**config.mk**
```make
export PLATFORM = asap7
export DESIGN_NAME = rca_share_ctrl
export DESIGN_NICKNAME = d
export VERILOG_FILES = /design/src/rtl/rca_share_ctrl.sv
export SDC_FILE = /design/constraint.sdc
export NUM_CORES = 1
export LEC_CHECK = 0
export ABC_CLOCK_PERIOD_IN_PS = 1080
export BUFFER_PORTS_ARGS = -buffer_cell BUFx4_ASAP7_75t_R
export CAP_MARGIN = 20
export CORE_ASPECT_RATIO = 1.5
export CORE_MARGIN = 1.2
export CORE_UTILIZATION = 57
export CORNER = TC
export DETAILED_ROUTE_END_ITERATION = 8
export GPL_ROUTABILITY_DRIVEN = 0
export GPL_TIMING_DRIVEN = 0
export PLACE_DENSITY = 0.83
export SYNTH_ARGS = -nofsm -noshare
export SYNTH_HDL_FRONTEND = slang
export SYNTH_SLANG_ARGS = --single-unit
```
**constraint.sdc**
```tcl
# times in ps, capacitances in fF
create_clock -name clk -period 1080 [get_ports clk]
set_input_delay 108 -clock clk [delete_from_list [all_inputs] [get_ports clk]]
set_output_delay 108 -clock clk [all_outputs]
set_load 5 [all_outputs]
```
**src/rtl/rca_share_ctrl.sv**
```systemverilog
// Nibble-serial adder shared between two requesters through one 4-bit ripple-carry chain.
// Define RCA_SHARE_B2B_EN to grant a pending request in the done cycle (back-to-back ops).

module rca_share_add4 (
  input  logic [3:0] a,
  input  logic [3:0] b,
  input  logic       ci,
  output logic [3:0] s,
  output logic       c3,
  output logic       co
);
  logic [4:0] c;

  assign c[0] = ci;

  for (genvar i = 0; i < 4; i++) begin : g_fa
    assign s[i]   = a[i] ^ b[i] ^ c[i];
    assign c[i+1] = (a[i] & b[i]) | (a[i] & c[i]) | (b[i] & c[i]);
  end

  assign c3 = c[3];
  assign co = c[4];
endmodule

module rca_share_ctrl #(
  parameter int NIBBLES = 4
) (
  input  logic                 clk,
  input  logic                 rst_n,
  input  logic                 req0,
  input  logic [4*NIBBLES-1:0] a0,
  input  logic [4*NIBBLES-1:0] b0,
  input  logic                 cin0,
  input  logic                 req1,
  input  logic [4*NIBBLES-1:0] a1,
  input  logic [4*NIBBLES-1:0] b1,
  input  logic                 cin1,
  output logic                 gnt0,
  output logic                 gnt1,
  output logic                 busy,
  output logic                 done,
  output logic                 owner,
  output logic [4*NIBBLES-1:0] sum,
  output logic                 cout,
  output logic                 ovf
);
  localparam int W     = 4 * NIBBLES;
  localparam int IDX_W = (NIBBLES > 1) ? $clog2(NIBBLES) : 1;

  typedef enum logic [1:0] {IDLE, RUN, DONE} state_t;

  state_t             state, state_nxt;
  logic               ptr;
  logic [IDX_W-1:0]   idx;
  logic               carry;
  logic [W-1:0]       op_a, op_b;
  logic               take, win, last;
  logic [3:0]         nib_a, nib_b, add_s;
  logic               add_c3, add_co;
`ifdef RCA_SHARE_B2B_EN
  logic               pend;
  logic               pend_owner;
`endif

  rca_share_add4 u_add4 (
    .a  (nib_a),
    .b  (nib_b),
    .ci (carry),
    .s  (add_s),
    .c3 (add_c3),
    .co (add_co)
  );

  always_comb begin
    nib_a     = op_a[4*int'(idx) +: 4];
    nib_b     = op_b[4*int'(idx) +: 4];
    last      = (idx == IDX_W'(NIBBLES - 1));
    win       = (req0 & req1) ? ptr : ~req0;
    take      = 1'b0;
    state_nxt = state;
    case (state)
      IDLE: begin
        if (req0 | req1) begin
          take      = 1'b1;
          state_nxt = RUN;
        end
      end
      RUN: begin
        if (last) begin
          state_nxt = DONE;
`ifdef RCA_SHARE_B2B_EN
          // Granting on the final nibble edge lets gnt appear alongside done.
          take = req0 | req1;
`endif
        end
      end
      DONE: begin
        state_nxt = IDLE;
`ifdef RCA_SHARE_B2B_EN
        if (pend) state_nxt = RUN;
`endif
      end
      default: state_nxt = IDLE;
    endcase
  end

  always_ff @(posedge clk or negedge rst_n) begin
    if (!rst_n) state <= IDLE;
    else        state <= state_nxt;
  end

  // Operand capture: only meaningful once granted, so no reset.
  always_ff @(posedge clk) begin
    if (take) begin
      op_a <= win ? a1 : a0;
      op_b <= win ? b1 : b0;
    end
  end

  always_ff @(posedge clk or negedge rst_n) begin
    if (!rst_n) begin
      ptr   <= 1'b0;
      idx   <= '0;
      carry <= 1'b0;
      gnt0  <= 1'b0;
      gnt1  <= 1'b0;
      busy  <= 1'b0;
      done  <= 1'b0;
      owner <= 1'b0;
      sum   <= '0;
      cout  <= 1'b0;
      ovf   <= 1'b0;
`ifdef RCA_SHARE_B2B_EN
      pend       <= 1'b0;
      pend_owner <= 1'b0;
`endif
    end else begin
      gnt0 <= 1'b0;
      gnt1 <= 1'b0;
      done <= 1'b0;
      busy <= (state_nxt != IDLE);

      case (state)
        RUN: begin
          sum[4*int'(idx) +: 4] <= add_s;
          carry                 <= add_co;
          idx                   <= idx + 1'b1;
          if (last) begin
            cout <= add_co;
            ovf  <= add_c3 ^ add_co;
            done <= 1'b1;
            idx  <= '0;
          end
        end
`ifdef RCA_SHARE_B2B_EN
        DONE: begin
          // Result registers switch to the new op only after the done cycle.
          if (pend) begin
            owner <= pend_owner;
            sum   <= '0;
            pend  <= 1'b0;
          end
        end
`endif
        default: ;
      endcase

      if (take) begin
        carry <= win ? cin1 : cin0;
        gnt0  <= ~win;
        gnt1  <= win;
        ptr   <= ~win;
        if (state == IDLE) begin
          owner <= win;
          sum   <= '0;
          idx   <= '0;
        end
`ifdef RCA_SHARE_B2B_EN
        else begin
          pend       <= 1'b1;
          pend_owner <= win;
        end
`endif
      end
    end
  end
endmodule

```
# After elaboration in Yosys (flattened, before gate mapping)
# Cells that the tools add are included.
[totals]
regBits = 61
out_inout_bits = 23
[op_classes]
shift = 4
n_mux = 23
n_reduce_logical = 5
n_eq_ne = 2
addsub = 2
n_bitwise = 33
[op_table]
columns = ["cell", "n"]
rows = [
  ["two-way mux 16 bit", 5],
  ["negator 4 -> 33 bit", 1],
  ["variable shift 4 x 33 -> 16 bit (first input constant)", 1],
  ["variable part select 4 x 33 -> 16 bit", 1],
  ["variable part select 16 x 5 -> 4 bit", 2],
  ["bitwise mux 16 bit", 1],
  ["AND 1 bit", 13],
  ["two-way mux 2 bit", 6],
  ["two-way mux 1 bit", 10],
  ["bitwise OR 1 bit", 9],
  ["bitwise XOR 1 bit", 9],
  ["one-hot mux 2 bit (2 select lines)", 1],
  ["AND reduction 2 bit", 2],
  ["nonzero test 2 bit", 2],
  ["adder 2 x 1 -> 2 bit (second input constant)", 1],
  ["equality test 2 x 1 -> 1 bit (second input constant)", 1],
  ["equality test 2 bit (second input constant)", 1],
  ["zero test 2 bit", 1],
  ["NOT 1 bit", 2],
]

# Depth between registers and ports, before layout
# Gate-level depths: netlist of run 1.
[depth]
ltp_word = 16
depth_mapped = 13

# Hierarchy
# Synthesis of run 1 repeated with hierarchy kept, for this count alone.
[hier_totals]
cells_unflattened = 289
hier_area_um2 = 41.859
[modules_own_cells]
columns = ["mod", "n_inst", "area_per_inst_um2", "cells_per_inst", "seq_area_each_um2"]
rows = [
  ["rca_share_ctrl", 1, 40.460, 277, 19.945],
  ["rca_share_add4", 1, 1.400, 12, 0.000],
]

# Worst setup path before layout of run 1
# No wires, ideal clock.
[synth_path]
path_kind = "register -> register"
startpoint = "register idx[1]"
endpoint = "register sum[11]"
synth_period_minus_slack_ps = 437.9
n_path_buf = 2
required_ps = 1059.0
setup_slack_ps = 642.1
arrival_time_ps = 416.9
setup_ps = 21.0
path_stages_with_launch = 12
path_cell_list = "DFFASRHQNx1 BUFx3 BUFx2 NAND2x1 OA211x2 NOR2x1 FAx1 FAx1 INVx1 FAx1 FAx1 OA211x2"
[synth_via]
elab_chain_len = 16
[synth_rtl]
columns = ["element", "line_no", "rtl"]
rows = [
  ["start, declared", "54", "logic [IDX_W-1:0] idx;"],
  ["start signal, assigned", "147", "idx <= idx + 1'b1;"],
  ["variable part select 16 x 5 -> 4 bit, on equally long branches", "75, 76", ""],
  ["AND 1 bit", "18", "assign c[i+1] = (a[i] & b[i]) | (a[i] & c[i]) | (b[i] & c[i]);"],
  ["bitwise OR 1 bit (2 in a row)", "18", ""],
  ["AND 1 bit", "18", ""],
  ["bitwise OR 1 bit (2 in a row)", "18", ""],
  ["AND 1 bit", "18", ""],
  ["bitwise OR 1 bit (2 in a row)", "18", ""],
  ["bitwise XOR 1 bit", "17", "assign s[i] = a[i] ^ b[i] ^ c[i];"],
  ["variable part select 4 x 33 -> 16 bit", "145", "sum[4*int'(idx) +: 4] <= add_s;"],
  ["bitwise mux 16 bit (*)", "145", ""],
  ["two-way mux 16 bit (*)", "143", "case (state)"],
  ["two-way mux 16 bit", "173", "if (state == IDLE) begin"],
  ["two-way mux 16 bit (*)", "168", "if (take) begin"],
  ["end signal, assigned by index", "145", ""],
  ["end, declared", "43", "output logic [4*NIBBLES-1:0] sum,"],
]
# Every way passes the cells marked *; elsewhere a longest branch is shown, timed or not.
# A chain may end at the register's enable or synchronous reset.

# Final worst setup path of run 1
[layout_path]
startpoint = "register idx[1]"
endpoint = "register sum[3]"
# Same word-level chain as after synthesis.

==> results of run 1 <==
## state kept, by name, summed over array words and instances, names as in the netlist
name and flops:
busy 1, gnt0 1, sum 16, gnt1 1, state 1, ptr 1
cout 1, ovf 1, done 1, carry 1, op_a 16, idx 2
owner 1, op_b 16
## cells in the final DEF, fill, tap and decap left out
cell / count
OR4x2: 4
AND3x1: 2
AO221x1: 1
AO222x2: 32
FAx1: 4
BUFx4: 92
BUFx12f: 2
DFFASRHQNx1: 28
BUFx10: 1
AOI21x1: 1
OR3x1: 2
BUFx6f: 7
XNOR2x2: 1
BUFx3: 5
BUFx4f: 1
OAI22x1: 4
OA21x2: 1
AND2x4: 1
NOR2x1: 10
INVx3: 1
AND2x2: 3
AO21x2: 1
INVx1: 66
BUFx8: 3
BUFx2: 20
OA211x2: 26
DFFHQNx1: 32
TIEHIx1: 28
INVx2: 1
NAND2x1: 26
NAND2x2: 1
AO21x1: 13
## cell usage after synthesis (all sizes together)
cell	number
OA21	1
OA211	26
OR4	4
INV	68
DFFHQN	32
OAI22	4
BUF	23
AND2	4
AO222	32
FA	4
XNOR2	1
AOI21	1
DFFASRHQN	28
NOR2	10
TIEHI	1
AND3	2
OR3	2
AO221	1
NAND2	27
AO21	14
## layer usage
| metal | wire, microns | vias up |
|---|---|---|
| M3 | 465 | 195 |
| M6 | 0 | 0 |
| M4 | 81 | 51 |
| M1 | - | 1209 |
| M7 | 0 | - |
| M2 | 279 | 1594 |
| M5 | 55 | 0 |
## kinds of logic after synthesis
family          Yosys count  synth area share (%)
xor+xnor                  1                 0.382
other cells               1                 0.104
compound gates           79                  25.8
buf+inv                  91                  13.5
flops                    60                  47.5
simple gates             49                  10.8
fa+ha+maj                 4                  1.95
## layout make-up
class	count	area [sq um]
repair buffers	92	9.39
plain buffers	23	2.64
tie cells	28	1.22
flip-flops and latches	60	19.9
well taps	76	2.22
fillers	352	14.5
inverters	68	3.02
clock buffers	16	1.65
multi-input cells	133	16.3
## worst max-delay path, stage by stage, from the launching register on
cell and delay (ps):
DFFASRHQNx1 60, BUFx3 30, BUFx2 45, NAND2x1 13, OA211x2 37, NOR2x1 18
FAx1 30, FAx1 32, INVx1 20, FAx1 45, FAx1 94, OA211x2 45
## power groups by stage
stage	Sequential (mW)	Clock, mW	Combinational [mW]
after floorplan	0.134	0	0.206
after global placement	0.136	0	0.250
after detailed placement	0.137	0	0.253
after CTS	0.134	0.0471	0.254
after global routing	0.136	0.0492	0.264
final	0.134	0.0470	0.253
## final timing paths
check,start,endpoint
max in group asynchronous,rst_n,sum[8]$_DFF_PN0_
max reg2reg,idx[1]$_DFF_PN0_,sum[3]$_DFF_PN0_
min,rst_n,gnt1$_DFF_PN0_
min in group clk,sum[12]$_DFF_PN0_,sum[12]$_DFF_PN0_
max,idx[1]$_DFF_PN0_,sum[3]$_DFF_PN0_
min reg2reg,sum[12]$_DFF_PN0_,sum[12]$_DFF_PN0_
## through the flow
step / util, % / power, mW / cell area (sq um) / cells
after CTS: 79.5 / 0.435 / 56.4 / 496
after floorplan: - / 0.340 / 43.1 / 312
after detailed placement: 77.2 / 0.390 / 54.7 / 480
after global routing: 79.5 / 0.450 / 56.4 / 496
final: 79.5 / 0.434 / 56.4 / 496
after global placement: 77.2 / 0.387 / 54.7 / 480
==> impl_metrics.env, run 1 <==
export IMPL_numCtsBuffers=9
export IMPL_skew_ps=6.16
export IMPL_core_area_sq_um=70.9
export IMPL_worstSetupEndpointType="flop"
export IMPL_m3_usage_pct=20.2
export IMPL_p_leak_nw=44.7
export IMPL_dieHeight_microns=12.9
export IMPL_regToRegSetupSlack_ps=587
export IMPL_min_period_over_period_pct=45.6
export IMPL_drive_gt1_share_pct=48.3
export IMPL_min_period_ps=493
export IMPL_grt_pass1_vias=3096
export IMPL_dp_hpwl_microns=722
export IMPL_routed_wl_microns=881
export IMPL_tritoncts="done"
export IMPL_vias=3049
export IMPL_grt_use_m2_pct=16.8
export IMPL_cp_required_ps=1123
export IMPL_power_internal_uw=265
export IMPL_hold_viol_final=0
export IMPL_ys_ff_latch=60
export IMPL_firstDrtPassIters=4
export IMPL_pwr_share_clk_pct=10.8
export IMPL_seq_power_share_pct=30.9
export IMPL_start_util_pct=59.2
export IMPL_ir_drop_uv=2100
export IMPL_cp_arrival_ps=536
export IMPL_pin_count=93
export IMPL_status="completed"
export IMPL_fin_tns_setup_ps=0
export IMPL_synthTopCellsByArea="DFFASRHQNx1 25%, DFFHQNx1 22%, AO222x2 13%"
export IMPL_routedWlPerCell_microns=1.78
export IMPL_cellPowerDensity_mw_per_mm2=7700
export IMPL_avgSynthCellArea_sq_um=0.147
export IMPL_clockRootBuffer="BUFx2"
export IMPL_worst_setup_path_start_kind="flop"
export IMPL_grt_overflow=0
export IMPL_setup_ws_ps=587
export IMPL_rows=38
export IMPL_seq_area_frac_synth_pct=47.5
export IMPL_io_buffers=92
export IMPL_yosysWarnings=1
export IMPL_use_m4_pct=4.38
export IMPL_ctsLongestPathBuffers=2
export IMPL_synth_cell_type_count=28
export IMPL_diodes=0
export IMPL_drc=0
export IMPL_timing_max_transition_violations_final=0
export IMPL_slew_headroom_pct=66.0
export IMPL_finalNetCount=489
export IMPL_path_max_fanout=10
export IMPL_synth_top_area_share_pct=25.3
export IMPL_tightest_slew_ps=109
export IMPL_top_usage_layer="M3"
export IMPL_grt_usage_pct=9.42
export IMPL_clock_latency_ps=62
export IMPL_rsz0062_at_grt="no"
export IMPL_ctsResizeCount=0
export IMPL_htree_levels=3
export IMPL_drtIter0Drc=55
export IMPL_post_drt_via_cell_ratio=6.15
export IMPL_setup_viol=0
export IMPL_clk_pin_slew_worst_paths_ps=32
export IMPL_pwr_share_comb_pct=58.3
export IMPL_crit_type="reg -> reg"
export IMPL_post_cts_setup_buffers=0
export IMPL_synth_cells=285
export IMPL_p_sw_share_pct=38.9
export IMPL_dp_slack_ps=594
export IMPL_rr_worst_depth=11
export IMPL_synth_largest_area_cell="DFFASRHQNx1"
export IMPL_switchingPower_uw=169
export IMPL_die_x_microns=9.41
export IMPL_hold_class="in -> async"
export IMPL_whs_ps=50.4
export IMPL_cts_sinks=60
export IMPL_max_freq_mhz=2030
export IMPL_grt_pass1_wl_mm=1.44
export IMPL_max_cap_violations=0
export IMPL_ant_nets=0
export IMPL_grt_max_degree=29
export IMPL_dieArea_sq_um=121
export IMPL_syn_area_sq_um=42.0
export IMPL_syn_to_final_growth_pct=34.4
export IMPL_holdBufCountCts=0
Note: power is estimated with default switching activity, not from simulation.
==> run 2: changes to the inputs <==
==> config.mk (replaced) <==
export PLATFORM = asap7
export DESIGN_NAME = rca_share_ctrl
export DESIGN_NICKNAME = d
export VERILOG_FILES = /design/src/rtl/rca_share_ctrl.sv
export SDC_FILE = /design/constraint.sdc
export NUM_CORES = 1
export LEC_CHECK = 0
export ABC_CLOCK_PERIOD_IN_PS = 490
export BUFFER_PORTS_ARGS = -buffer_cell BUFx4_ASAP7_75t_R
export CAP_MARGIN = 20
export CORE_ASPECT_RATIO = 1.5
export CORE_MARGIN = 1.2
export CORE_UTILIZATION = 53
export CORNER = TC
export DETAILED_ROUTE_END_ITERATION = 8
export GPL_ROUTABILITY_DRIVEN = 0
export GPL_TIMING_DRIVEN = 0
export PLACE_DENSITY = 0.78
export SYNTH_ARGS = -nofsm -noshare
export SYNTH_HDL_FRONTEND = slang
export SYNTH_SLANG_ARGS = --single-unit
==> constraint.sdc (replaced) <==
# times in ps, capacitances in fF
create_clock -name clk -period 490 [get_ports clk]
set_input_delay 49 -clock clk [delete_from_list [all_inputs] [get_ports clk]]
set_output_delay 49 -clock clk [all_outputs]
set_load 5 [all_outputs]
==> run 2 against run 1 <==
Maximum frequency grew 5.7%. First-iteration DRC count grew 18%. Flip-flop and latch count is the same. Clock skew grew 0.63 ps. Wire length shrank 1.9%. Die area grew 5.9%. Final cell count grew 0.81%. Hold slack lost 44 ps. Largest power group unchanged.
==> impl_metrics.env, run 2 (synthesis gave the netlist of run 1 again) <==
export IMPL_path_max_fanout=10
export IMPL_cellPowerDensity_mw_per_mm2=17200
export IMPL_cp_depth=12
export IMPL_p_total_uw=975
export IMPL_r2r_start="idx[1]$_DFF_PN0_"
export IMPL_dieArea_sq_um=129
export IMPL_critPathMaxStageDelay_ps=64
export IMPL_drtIter0Drc=65
export IMPL_regToRegSetupSlack_ps=24
export IMPL_final_common_cell="BUFx4"
export IMPL_crit_top_cell="FAx1"
export IMPL_routedWlPerCell_microns=1.73
export IMPL_pin_count=93
export IMPL_dp_hpwl_microns=704
export IMPL_clk_pin_slew_worst_paths_ps=30
export IMPL_vias=3083
export IMPL_drc=0
export IMPL_grt_pass1_vias=3076
export IMPL_crit_type="reg -> reg"
export IMPL_status="completed"
export IMPL_max_cap_violations=0
export IMPL_largestRegisters="op_a x16, op_b x16, sum x16"
export IMPL_reg2reg_to="sum[3]$_DFF_PN0_"
export IMPL_rows=39
export IMPL_rsz0062_at_grt="no"
export IMPL_finalNetCount=491
export IMPL_setup_ws_ps=24.1
export IMPL_ant_nets=0
export IMPL_slowest_stage="FAx1"
export IMPL_clockRootBuffer="BUFx2"
export IMPL_syn_to_final_growth_pct=35.1
export IMPL_p_sw_share_pct=38.6
export IMPL_grt_max_degree=29
export IMPL_crit_end="sum[3]$_DFF_PN0_"
export IMPL_pwr_share_comb_pct=58.6
export IMPL_slew_headroom_pct=67.1
export IMPL_critPathTopFamily="adder cells"
export IMPL_seq_power_share_pct=30.3
export IMPL_crit_buf_inv=4
export IMPL_post_drt_via_cell_ratio=6.17
export IMPL_grt_overflow=0
export IMPL_clock_latency_ps=62
export IMPL_cp_arrival_ps=511
export IMPL_hold_viol_final=0
export IMPL_max_freq_mhz=2150
export IMPL_routed_wl_microns=864
export IMPL_switchingPower_uw=376
export IMPL_whs_ps=6.56
export IMPL_min_period_over_period_pct=95.1
export IMPL_min_period_ps=466
export IMPL_htree_levels=3
export IMPL_pwr_share_clk_pct=11.1
export IMPL_tritoncts="done"
export IMPL_setup_viol=0
export IMPL_drive_gt1_share_pct=48.6
export IMPL_worst_setup_path_start_kind="flop"
export IMPL_fin_tns_setup_ps=0
export IMPL_crit_start="idx[1]$_DFF_PN0_"
export IMPL_ir_drop_uv=5000
export IMPL_timing_max_transition_violations_final=0
export IMPL_die_x_microns=9.67
export IMPL_diodes=0
export IMPL_rr_worst_depth=12
export IMPL_grt_pass1_wl_mm=1.36
export IMPL_core_area_sq_um=75.6
export IMPL_dp_slack_ps=1.99
export IMPL_start_util_pct=55.5
export IMPL_tightest_slew_ps=105
export IMPL_io_buffers=92
export IMPL_grt_usage_pct=8.61
export IMPL_worstSetupEndpointType="flop"
export IMPL_hold_class="in -> async"
export IMPL_p_leak_nw=45.0
export IMPL_cts_sinks=60
export IMPL_cp_required_ps=536
export IMPL_power_internal_uw=598
export IMPL_skew_ps=6.79
export IMPL_numCtsBuffers=9
export IMPL_firstDrtPassIters=4
export IMPL_dieHeight_microns=13.3
export IMPL_ctsLongestPathBuffers=2
export IMPL_layout_common_cells="92 x BUFx4, 66 x INVx1, 32 x AO222x2, 32 x DFFHQNx1"
export IMPL_cp_cell_sequence="BUFx3, BUFx2, NAND2x1, OA211x2, NOR2x1, FAx1, FAx1, INVx1, FAx1, FAx1, BUFx3, OA211x2"
==> run 2: worst min path at each step <==
stage	startpoint	end	slack [ps]	cells after the start
2_1_floorplan	rst_n	busy$_DFF_PN0_	28	0
3_3_place_gp	sum[14]$_DFF_PN0_	sum[14]$_DFF_PN0_	58	1
3_5_place_dp	sum[14]$_DFF_PN0_	sum[14]$_DFF_PN0_	58	1
4_1_cts	rst_n	sum[2]$_DFF_PN0_	6	2
5_1_grt	rst_n	sum[4]$_DFF_PN0_	2	2
6_report	rst_n	sum[2]$_DFF_PN0_	7	2
==> run 2: final cells by class <==
class	instances	area, sq um
Inverter	68	3.02
Fill cell	393	18.9
Sequential cell	60	19.9
Buffer	23	2.64
Multi-Input combinational cell	133	16.3
Timing Repair Buffer	94	9.55
Tie cell	28	1.22
Tap cell	78	2.27
Clock buffer	16	1.74
==> run 2: repair_timing <==
| item | CTS | global route |
|---|---|---|
| setup buffers | 1 | 0 |
| setup endpoints to repair | 3 | 0 |
| endpoints found under the hold margin | 28 | 0 |
| gates resized for setup | 0 | 0 |
| hold buffers | 1 | 0 |
==> run 2: power groups by stage <==
stage / combinational [mW] / sequential, mW / clock, mW
CTS: 0.571 / 0.296 / 0.109
global placement: 0.554 / 0.301 / 0
floorplan: 0.453 / 0.296 / 0
detailed placement: 0.558 / 0.302 / 0
finish: 0.571 / 0.296 / 0.108
global route: 0.593 / 0.299 / 0.114
==> run 2: per-layer routing <==
metal | track usage, % | vias up | wire length, microns
M7 | 0 | - | 0
M6 | 0 | 0 | 0
M5 | 5.98 | 0 | 66
M4 | 3.53 | 59 | 96
M3 | 17.9 | 223 | 441
M2 | 14.9 | 1588 | 259
M1 | - | 1213 | -
==> run 2: metrics by stage <==
stage	cell area [sq um]	std cells	utilization, %
detailed placement	54.8	482	72.5
floorplan	43.1	312	-
finish	56.7	500	75.0
CTS	56.7	500	75.0
global route	56.7	500	75.0
global placement	54.8	482	72.5
==> run 3: changes to the inputs <==
--- a/config.mk
+++ b/config.mk
@@ -5,17 +5,18 @@
 export SDC_FILE = /design/constraint.sdc
 export NUM_CORES = 1
 export LEC_CHECK = 0
+export ABC_AREA = 1
 export ABC_CLOCK_PERIOD_IN_PS = 490
 export BUFFER_PORTS_ARGS = -buffer_cell BUFx4_ASAP7_75t_R
 export CAP_MARGIN = 20
 export CORE_ASPECT_RATIO = 1.5
 export CORE_MARGIN = 1.2
-export CORE_UTILIZATION = 53
+export CORE_UTILIZATION = 55
 export CORNER = TC
 export DETAILED_ROUTE_END_ITERATION = 8
 export GPL_ROUTABILITY_DRIVEN = 0
 export GPL_TIMING_DRIVEN = 0
-export PLACE_DENSITY = 0.78
+export PLACE_DENSITY = 0.79
 export SYNTH_ARGS = -nofsm -noshare
 export SYNTH_HDL_FRONTEND = slang
 export SYNTH_SLANG_ARGS = --single-unit
==> run 3 against run 2 <==
Flip-flop and latch count stayed put. Count of clock-buffer cells in the layout decreased by 2. Register-to-register slack barely moved. Final cell count grew 12%. Sequential share of layout area down 4.0 points. Via count up 7.6%. Critical path type unchanged.
==> impl_metrics.env, run 3 <==
export IMPL_status="completed"
export IMPL_crit_type="reg -> reg"
export IMPL_path_max_fanout=9
export IMPL_fin_tns_setup_ps=0
export IMPL_tightest_slew_ps=178
export IMPL_synth_top_area_share_pct=21.8
export IMPL_die_x_microns=10.1
export IMPL_fin_util_pct=74.0
export IMPL_synth_largest_area_cell="DFFASRHQNx1"
export IMPL_synth_cell_type_count=31
export IMPL_ant_nets=0
export IMPL_grt_max_degree=29
export IMPL_hold_class="in -> async"
export IMPL_ir_drop_uv=5200
export IMPL_r2r_start="idx[0]$_DFF_PN0_"
export IMPL_drc=0
export IMPL_largestRegisters="op_a x16, op_b x16, sum x16"
export IMPL_rr_worst_depth=12
export IMPL_worstSetupEndpointType="flop"
export IMPL_slowest_stage="FAx1"
export IMPL_critPathMaxStageDelay_ps=75
export IMPL_firstDrtPassIters=2
export IMPL_cts_sinks=60
export IMPL_ctsLongestPathBuffers=2
export IMPL_cp_cell_sequence="BUFx6f, INVx2, NOR2x1, AO22x1, NOR2x1, FAx1, FAx1, INVx1, FAx1, FAx1, INVx1, AOI21x1"
export IMPL_slew_headroom_pct=44.4
export IMPL_grt_pass1_wl_mm=1.59
export IMPL_p_total_mw=1.07
export IMPL_numCtsBuffers=9
export IMPL_synthTopCellsByArea="DFFASRHQNx1 22%, DFFHQNx1 19%, NAND2x1 9.5%"
export IMPL_max_cap_violations=0
export IMPL_routedWlPerCell_microns=1.72
export IMPL_syn_to_final_growth_pct=31.4
export IMPL_final_common_cell="BUFx4"
export IMPL_reg2reg_to="sum[3]$_DFF_PN0_"
export IMPL_timing_max_transition_violations_final=0
export IMPL_grt_usage_pct=9.07
export IMPL_skew_ps=3.82
export IMPL_vias=3318
export IMPL_min_period_ps=465
export IMPL_finalNetCount=547
export IMPL_routed_wl_microns=967
export IMPL_grt_overflow=0
export IMPL_regToRegSetupSlack_ps=25
export IMPL_critPathTopFamily="adder cells"
export IMPL_drtIter0Drc=38
export IMPL_clock_latency_ps=62
export IMPL_io_buffers=92
export IMPL_hold_viol_final=0
export IMPL_seq_area_sq_um=19.9
export IMPL_post_drt_via_cell_ratio=5.90
export IMPL_synth_cells=339
export IMPL_dieHeight_microns=13.9
export IMPL_multi_input_area_sq_um=22.5
export IMPL_max_freq_mhz=2150
export IMPL_ys_ff_latch=60
export IMPL_nFillCells=458
export IMPL_crit_top_cell="FAx1"
export IMPL_p_leak_nw=51.4
export IMPL_htree_levels=3
export IMPL_avgSynthCellArea_sq_um=0.143
export IMPL_pin_count=93
export IMPL_synthArstFlopShare_pct=46.7
export IMPL_rows=42
export IMPL_dieArea_sq_um=140
export IMPL_syn_area_sq_um=48.6
export IMPL_drive_gt1_share_pct=36.4
export IMPL_core_area_sq_um=86.3
export IMPL_rsz0062_at_grt="no"
export IMPL_seq_area_frac_synth_pct=41.0
export IMPL_cp_required_ps=533
export IMPL_min_period_over_period_pct=94.9
export IMPL_dp_hpwl_microns=785
export IMPL_yosysMostFrequentCell="INVx1"
export IMPL_layout_common_cells="102 x BUFx4, 58 x INVx1, 53 x NAND2x1"
export IMPL_setup_viol=0
export IMPL_start_util_pct=56.3
export IMPL_cellPowerDensity_mw_per_mm2=16700
export IMPL_yosys_top_cells_count="58 x INVx1, 53 x NAND2x1, 32 x DFFHQNx1"
export IMPL_yosys_most_used_dff="DFFHQNx1"
export IMPL_worst_setup_path_start_kind="flop"
export IMPL_clockRootBuffer="BUFx4"
export IMPL_yosysWarnings=1
export IMPL_crit_buf_inv=4
export IMPL_clk_pin_slew_worst_paths_ps=20
export IMPL_tritoncts="done"
export IMPL_diodes=0
export IMPL_grt_pass1_vias=3378
export IMPL_cp_arrival_ps=508
-- run 3: cell types whose count changed in the layout (fill, tap and decap cells not counted), moves of 10 or more --
cell     delta
AO222x2    -32
AOI22x1    +28
NAND2x1    +27
OA211x2    -26
BUFx2      -17
AOI21x1    +14
NAND2x2    +14
OAI21x1    +12
BUFx4      +10
OA21x2     +10
-- run 3: report_power, final --
| group | total, mW | switching (mW) | internal [mW] |
|---|---|---|---|
| clock | 0.121 | 0.0528 | 0.0687 |
| combinational | 0.665 | 0.380 | 0.285 |
| sequential | 0.281 | 0.0287 | 0.252 |
-- run 3: cell type report --
cell class	instances	share of cell area, %
Multi-Input combinational cell	198	35.3
Timing Repair Buffer	96	15.2
Buffer	17	4.95
Tie cell	28	1.92
Tap cell	84	3.83
Clock inverter	2	0.228
Inverter	63	4.56
Sequential cell	60	31.2
Clock buffer	14	2.78
-- run 3: worst max-delay path by stage --
stage,start,endpoint,cells past startpoint
final,idx[0]$_DFF_PN0_,sum[3]$_DFF_PN0_,12
after global routing,idx[0]$_DFF_PN0_,sum[7]$_DFF_PN0_,12
after CTS,idx[0]$_DFF_PN0_,sum[10]$_DFF_PN0_,11
after detailed placement,idx[0]$_DFF_PN0_,sum[10]$_DFF_PN0_,11
after global placement,idx[0]$_DFF_PN0_,sum[10]$_DFF_PN0_,11
after floorplan,idx[0]$_DFF_PN0_,sum[11]$_DFF_PN0_,12
-- run 3: metrics by stage --
stage / instances / setup WS, ps / hold WS [ps] / instance area (sq um)
floorplan: 366 / 64.3 / 27.8 / 49.8
finish: 562 / 25.1 / 8.82 / 63.9
detailed placement: 542 / 14.3 / 57.4 / 61.6
CTS: 559 / 10.4 / 9.50 / 63.6
global placement: 542 / 20.5 / 56.0 / 61.6
global route: 562 / 3.63 / 7.38 / 63.9
-- run 3: logic make-up (layout without fill, tap and decap cells) --
family          Yosys count  count (layout)  synth area share [%]
compound gates           92              92                  23.1
xor+xnor                  1               1                 0.330
fa+ha+maj                 4               4                  1.68
buf+inv                  80             192                  12.5
flops                    60              60                  41.0
other cells               1              28                0.0900
simple gates            101             101                  21.3
-- run 3: layer usage --
| metal | vias to the layer above | global-route usage [%] | routed length, microns |
|---|---|---|---|
| M6 | 0 | 0 | 0 |
| M2 | 1757 | 17.0 | 310 |
| M4 | 54 | 3.67 | 88 |
| M3 | 197 | 18.6 | 492 |
| M7 | - | 0 | 0 |
| M1 | 1310 | - | - |
| M5 | 0 | 5.20 | 76 |
-- run 3: repair_timing --
item                                    4_1_cts  5_1_grt
hold endpoints to repair                     28        0
endpoints found under the setup margin        0        4
hold buffers                                  1        0
gates resized for setup                       0        0
setup buffers                                 0        3
